<file path="src/rtl/synch_fifo_ext.sv">
// synch_fifo_ext: single-clock FIFO with any depth, threshold flags,
// occupancy counts and sticky overflow/underflow flags.
// Ports: clk, rst_n (sync, active-low), write_en/write_data,
//   read_en/read_data, err_clr, full/empty, almost_full/almost_empty,
//   room_avail/data_avail (FIFO_PTR+1 bits), overflow/underflow.
// Define SYNCH_FIFO_FWFT_EN for first-word-fall-through read_data;
// otherwise read_data is registered with one cycle of latency.
module synch_fifo_ext #(
  parameter int FIFO_WIDTH = 16,
  parameter int FIFO_DEPTH = 8,
  parameter int FIFO_PTR   = 3,
  parameter int AF_THRESH  = 6,
  parameter int AE_THRESH  = 2
) (
  input  logic                  clk,
  input  logic                  rst_n,
  input  logic                  write_en,
  input  logic [FIFO_WIDTH-1:0] write_data,
  input  logic                  read_en,
  input  logic                  err_clr,
  output logic [FIFO_WIDTH-1:0] read_data,
  output logic                  full,
  output logic                  empty,
  output logic                  almost_full,
  output logic                  almost_empty,
  output logic [FIFO_PTR:0]     room_avail,
  output logic [FIFO_PTR:0]     data_avail,
  output logic                  overflow,
  output logic                  underflow
);

  localparam int CW = FIFO_PTR + 1;

  localparam logic [FIFO_PTR-1:0] LAST =
    FIFO_PTR'(FIFO_DEPTH - 1);
  localparam logic [CW-1:0] DEPTH = CW'(FIFO_DEPTH);
  localparam logic [CW-1:0] AF    = CW'(AF_THRESH);
  localparam logic [CW-1:0] AE    = CW'(AE_THRESH);

  logic [FIFO_WIDTH-1:0] mem [FIFO_DEPTH];
  logic [FIFO_PTR-1:0]   wr_ptr;
  logic [FIFO_PTR-1:0]   rd_ptr;
  logic [CW-1:0]         count;
  logic                  wr_ok;
  logic                  rd_ok;
  logic                  ovf;
  logic                  unf;

  // Every status output comes straight from the occupancy register.
  assign full         = (count == DEPTH);
  assign empty        = (count == '0);
  assign almost_full  = (count >= AF);
  assign almost_empty = (count <= AE);
  assign room_avail   = DEPTH - count;
  assign data_avail   = count;
  assign overflow     = ovf;
  assign underflow    = unf;

  // A full FIFO refuses writes even when a read pops in the same cycle.
  assign wr_ok = write_en && !full;
  assign rd_ok = read_en && !empty;

  // Explicit wrap so non-power-of-two depths work.
  function automatic logic [FIFO_PTR-1:0] bump(
    input logic [FIFO_PTR-1:0] p
  );
    return (p == LAST) ? '0 : p + 1'b1;
  endfunction

  always_ff @(posedge clk) begin
    if (!rst_n) begin
      wr_ptr <= '0;
      rd_ptr <= '0;
      count  <= '0;
      ovf    <= 1'b0;
      unf    <= 1'b0;
    end else begin
      if (wr_ok) wr_ptr <= bump(wr_ptr);
      if (rd_ok) rd_ptr <= bump(rd_ptr);
      unique case ({wr_ok, rd_ok})
        2'b10:   count <= count + 1'b1;
        2'b01:   count <= count - 1'b1;
        default: count <= count;
      endcase
      // A new error event beats a same-cycle clear.
      if (write_en && full) ovf <= 1'b1;
      else if (err_clr)     ovf <= 1'b0;
      if (read_en && empty) unf <= 1'b1;
      else if (err_clr)     unf <= 1'b0;
    end
  end

  // Storage is never cleared; writes during reset are dropped.
  always_ff @(posedge clk) begin
    if (rst_n && wr_ok) mem[wr_ptr] <= write_data;
  end

`ifdef SYNCH_FIFO_FWFT_EN
  assign read_data = empty ? '0 : mem[rd_ptr];
`else
  logic [FIFO_WIDTH-1:0] rdata_reg;

  always_ff @(posedge clk) begin
    if (!rst_n)     rdata_reg <= '0;
    else if (rd_ok) rdata_reg <= mem[rd_ptr];
  end

  assign read_data = rdata_reg;
`endif

endmodule

</file>
<file path="config.mk">
export PLATFORM = asap7
export DESIGN_NAME = synch_fifo_ext
export DESIGN_NICKNAME = d
export VERILOG_FILES = /design/src/rtl/synch_fifo_ext.sv
export SDC_FILE = /design/constraint.sdc
export NUM_CORES = 1
export LEC_CHECK = 0
export ABC_AREA = 1
export BUFFER_PORTS_ARGS = -buffer_cell BUFx2_ASAP7_75t_R
export CAP_MARGIN = 10
export CORE_MARGIN = 1.2
export CORE_UTILIZATION = 38
export CORNER = BC
export CTS_BUF_LIST = BUFx16f_ASAP7_75t_R
export DETAILED_ROUTE_END_ITERATION = 12
export GPL_TIMING_DRIVEN = 0
export PLACE_DENSITY = 0.67
export SKIP_CTS_REPAIR_TIMING = 1
export SYNTH_ARGS = -nofsm -noshare
export SYNTH_HDL_FRONTEND = slang
export SYNTH_SLANG_ARGS = --single-unit
</file>
<file path="constraint.sdc">
# times in ps, capacitances in fF
create_clock -name clk -period 260 [get_ports clk]
set_input_delay 52 -clock clk [delete_from_list [all_inputs] [get_ports clk]]
set_output_delay 52 -clock clk [all_outputs]
set_load 0.5 [all_outputs]
</file>
[Word level (Yosys, flattened, before mapping)]
Memories as Yosys holds them, arrays and structs flattened. A register that Yosys moved wholly into a read port is not among the register bits.
Index checks and enable logic that the tools add are counted.
Operators by class
  $add $sub $neg: 5
  order comparisons: 2
  equal/unequal tests: 5
  multiplexer cells: 8
  reduce and logical (&&, ||, !) cells: 12
Operators with widths (count)
  4-bit one-hot mux with 2 select lines: 1
  3-bit by 1-bit adder with 3-bit output (second input constant): 2
  3-bit == test (second input constant): 2
  3-bit 2-to-1 mux: 2
  2-bit nonzero test: 3
  1-bit logical AND: 5
  1-bit 2-to-1 mux: 5
  4-bit by 1-bit adder with 4-bit output (second input constant): 1
  4-bit == test (second input constant): 1
  4-bit by 3-bit greater-or-equal comparator with 1-bit output (second input constant): 1
  4-bit by 2-bit less-or-equal comparator with 1-bit output (second input constant): 1
  4-bit zero test: 1
  4-bit by 1-bit subtractor with 4-bit output (second input constant): 1
  4-bit subtractor (first input constant): 1
  1-bit zero test: 3
  2-bit by 1-bit == test with 1-bit output (second input constant): 1
  2-bit == test (second input constant): 1
Word-level totals
  register bits: 12
  RAM bits: 128
  input port bits: 21
  output and inout bits: 30
  logic and storage cells: 38
  memories kept: 1
Memories
  mem: depth 8, bits a word 16, rd ports 1, clocked after memory_dff 1, wr ports 1, RTL line 40  | logic [FIFO_WIDTH-1:0] mem [FIFO_DEPTH];

[Logic depth before layout (Yosys ltp)]
  depth after elaboration: 6
  depth in mapped cells: 10
  depth with buffers taken out: 9

[Worst setup path after synthesis]
Ideal clock, no wire load.
  path type: register to register
  from: reg count[1] (netlist: data_avail[1])
  to: mem mem[2][0]
  setup time: 15.2 ps
  arrival: 205.3 ps
  data required time: 244.8 ps
  setup slack: 39.5 ps
  cell stages (with the launch flop): 11
  buffers on the path: 1
  period minus slack after synthesis: 220.5 ps
  cells stage by stage: DFFHQNx1 NAND2x2 INVx3 AOI21x1 NAND2x2 NOR2x2 NAND2x2 NOR2x2 BUFx12f NAND2x2 NAND2x2
Between the ends
  cells in the longest elaborated chain, start to end: 6
RTL lines
  start, declared: RTL line 43  | logic [CW-1:0] count;
  start signal, assigned: RTL line 81  | 2'b10: count <= count + 1'b1;
  start signal, assigned: RTL line 82  | 2'b01: count <= count - 1'b1;
  start signal, assigned: RTL line 83  | default: count <= count;
  4-bit == test: RTL line 50  | assign full = (count == DEPTH);
  1-bit zero test: RTL line 60  | assign wr_ok = write_en && !full;
  1-bit logical AND: RTL line 60
  1-bit logical AND: RTL line 95  | if (rst_n && wr_ok) mem[wr_ptr] <= write_data;
  1-bit 2-to-1 mux: RTL line 95
  1-bit 2-to-1 mux (not written as such): RTL line 95
  end, declared: RTL line 40
No other way between the ends.

[Worst setup path after layout]
  from: reg count[0] (netlist: data_avail[0])
  to: mem mem[2][10]
Same word-level chain as after synthesis.

==> flow_summary.toml <==
[status]
status = "completed"

[min_path]
hp-class = "in2reg"
hold_start = "write_data[5]"
hold_path_end = "mem[3][5]"
worstHoldPathCells = 2

[floorplan]
die_h_microns = 19.7
coreArea_sq_um = 293
die_w_microns = 19.7
start_util_pct = 38.8
placementRows = 63
io_pins = 51
die-area_sq_um = 388

[global_route]
gr-usage-all-layers_pct = 8.05
grt_overflow = 0
grt_pass1_wl_microns = 3820
grt_pass1_vias = 6717
grt_max_degree = 17

[layout]
drive_gt1_share_pct = 30.5
final_core_util_pct = 43.5
num-fill-cells = 1466
stdcell_count = 1079
diodes = 0
area_growth_pct = 12.1
nNetsFinal = 961

[worst_setup_path]
endpoint_kind = "flop"
r2r_end = "mem[2][10]"
arrival_ps = 287
cp_data_required_time_ps = 301
r2r-start = "data_avail[0]"
crit_type = "reg2reg"
r2r_slack_ps = 14
path_max_fanout = 10
reg2regPathDepth = 10
start_kind = "flop"

[synth]
synth-xor-area-share_pct = 0.565
yosys.area.top_type = "DFFHQNx1"
async_flop_share_pct = 0
synth_seq_cells = 156
synth_compound_area_share_pct = 26.8
synth_area_leaders = "DFFHQNx1 (40%), NAND2x1 (15%), OA21x2 (9.4%)"
synthFlopType = "DFFHQNx1"
synth_simple_gate_area_share_pct = 25.0
yosysSeqAreaShare_pct = 40.0
yosysMostFrequentCell = "NAND2x1"
synth_cell_types = 25
syn_area_per_cell_sq_um = 0.128
synth_fp_nets = 906
synthTopCellsByCount = "NAND2x1 (189), DFFHQNx1 (156), OA21x2 (105)"
synthCells = 885
synthAdderAreaFrac_pct = 0
yosysWarnings = 1
synth_comb_area_leader = "compound AO/OA/AOI/OAI gates"
syn_area_sq_um = 114
synth_top_area_share_pct = 40.0

[drt]
routed_wl_microns = 2520
drt_first_pass_iters = 3
drc_errors = 0
wl_per_cell_microns = 2.33
ant_nets = 0
via_count = 7531
drt_iter0_drc = 138
via_per_inst = 6.98

[placement]
numPortBuffers = 33
dp_cells = 1044
gp_congestion = 0.578
hpwl_microns = 1810

[timing]
fin_crit_ps = 246
rsz0062_at_grt = "false"
clock_skew_ps = 15.6
slew_headroom_pct = 80.2
slew_violations = 0
final_hold_viol_count = 0
tightest_slew_ps = 63.4
final.setup.tns_ps = 0
finalCritPeriodShare_pct = 94.6
setup_viol = 0
max_freq_ghz = 4.07

[clocking]
h-tree-depth = 4
numCtsBuffers = 17
root_buffer = "BUFx16f"
cts.sinks = 156
path_clk_slew_ps = 11
clk_latency_ps = 57
clockBufferDepth = 2
cts_tree = "done"

[job]
cap_violations = 0

[power_and_ir_drop]
p_leak_nw = 87.0
peakVddDrop_mv = 11.6
finalPower_mw = 4.48
powerDensity_mw_per_mm2 = 35200
==> cells by family after synthesis <==
logic type / count (synthesis)
AND/OR/NAND/NOR: 301
XOR/XNOR: 4
flip-flops: 156
AO/OA/AOI/OAI: 299
buffers and inverters: 125
==> where the power goes <==
part,switching [mW],internal (mW)
combinational,0.923,0.835
clock,0.417,0.755
sequential,0.162,1.39
total,1.50,2.98
==> critical path, stage by stage (launching register included) <==
cell and delay [ps]:
DFFHQNx1 50, NAND2x2 24, INVx3 10, AOI21x1 25
NAND2x2 14, NOR2x2 14, NAND2x2 12, NOR2x2 23
BUFx12f 23, NAND2x2 10, NAND2x2 9
==> layout make-up <==
type	instances	area, sq um	area share [%]
buffer	74	6.27	4.92
clock buffer	21	6.74	5.29
clock inverter	11	0.700	0.549
inverter	51	2.33	1.83
multi-input combinational	604	59.5	46.7
sequential	156	45.5	35.7
tap	126	3.67	2.88
timing repair buffer	36	2.67	2.09
==> flip-flops by register name, summed over array words and instances, names as in the netlist <==
name and cells:
wr_ptr 3, read_data 16, overflow 1, data_avail 4
rd_ptr 3, underflow 1, mem 128
==> cells in the final DEF, fill, tap and decap left out, drive strengths merged <==
cell / synthesis / routed
AND2: 4 / 4
AND3: 5 / 5
OAI21: 36 / 36
XOR2: 4 / 4
BUF: 74 / 131
OAI22: 1 / 1
NOR2: 70 / 70
DFFHQN: 156 / 156
NAND3: 1 / 1
OR3: 1 / 1
AOI21: 52 / 52
NAND2: 220 / 220
AOI221: 1 / 1
OA211: 1 / 1
OA21: 105 / 105
AO21: 103 / 103
INV: 51 / 62
==> how the worst max path moves through the flow <==
stage | start | end | slack, ps | cells past startpoint
CTS | data_avail[0] | mem[2][12] | 13 | 10
global placement | data_avail[1] | mem[2][12] | 15 | 10
finish | data_avail[0] | mem[2][10] | 14 | 10
floorplan | data_avail[1] | mem[2][0] | 39 | 10
detailed placement | data_avail[0] | mem[2][12] | 12 | 10
global route | data_avail[0] | mem[2][10] | 5 | 10
==> per-layer routing <==
layer	vias to the layer above	global-route usage, %	wire length [microns]
M5	0	1.46	37
M1	2961	-	-
M3	313	15.7	1200
M4	34	2.22	187
M6	0	0	0
M7	-	0	0
M2	4223	19.8	1090
==> stage by stage <==
stage / area (sq um) / setup WS (ps) / hold WS [ps]
2_1_floorplan: 114 / 39.5 / 43.3
3_3_place_gp: 120 / 14.6 / 44.1
3_5_place_dp: 120 / 11.5 / 44.1
4_1_cts: 127 / 12.7 / 22.8
5_1_grt: 127 / 5.08 / 15.1
6_report: 127 / 14.1 / 18.5
(Power assumes the default switching activity.)
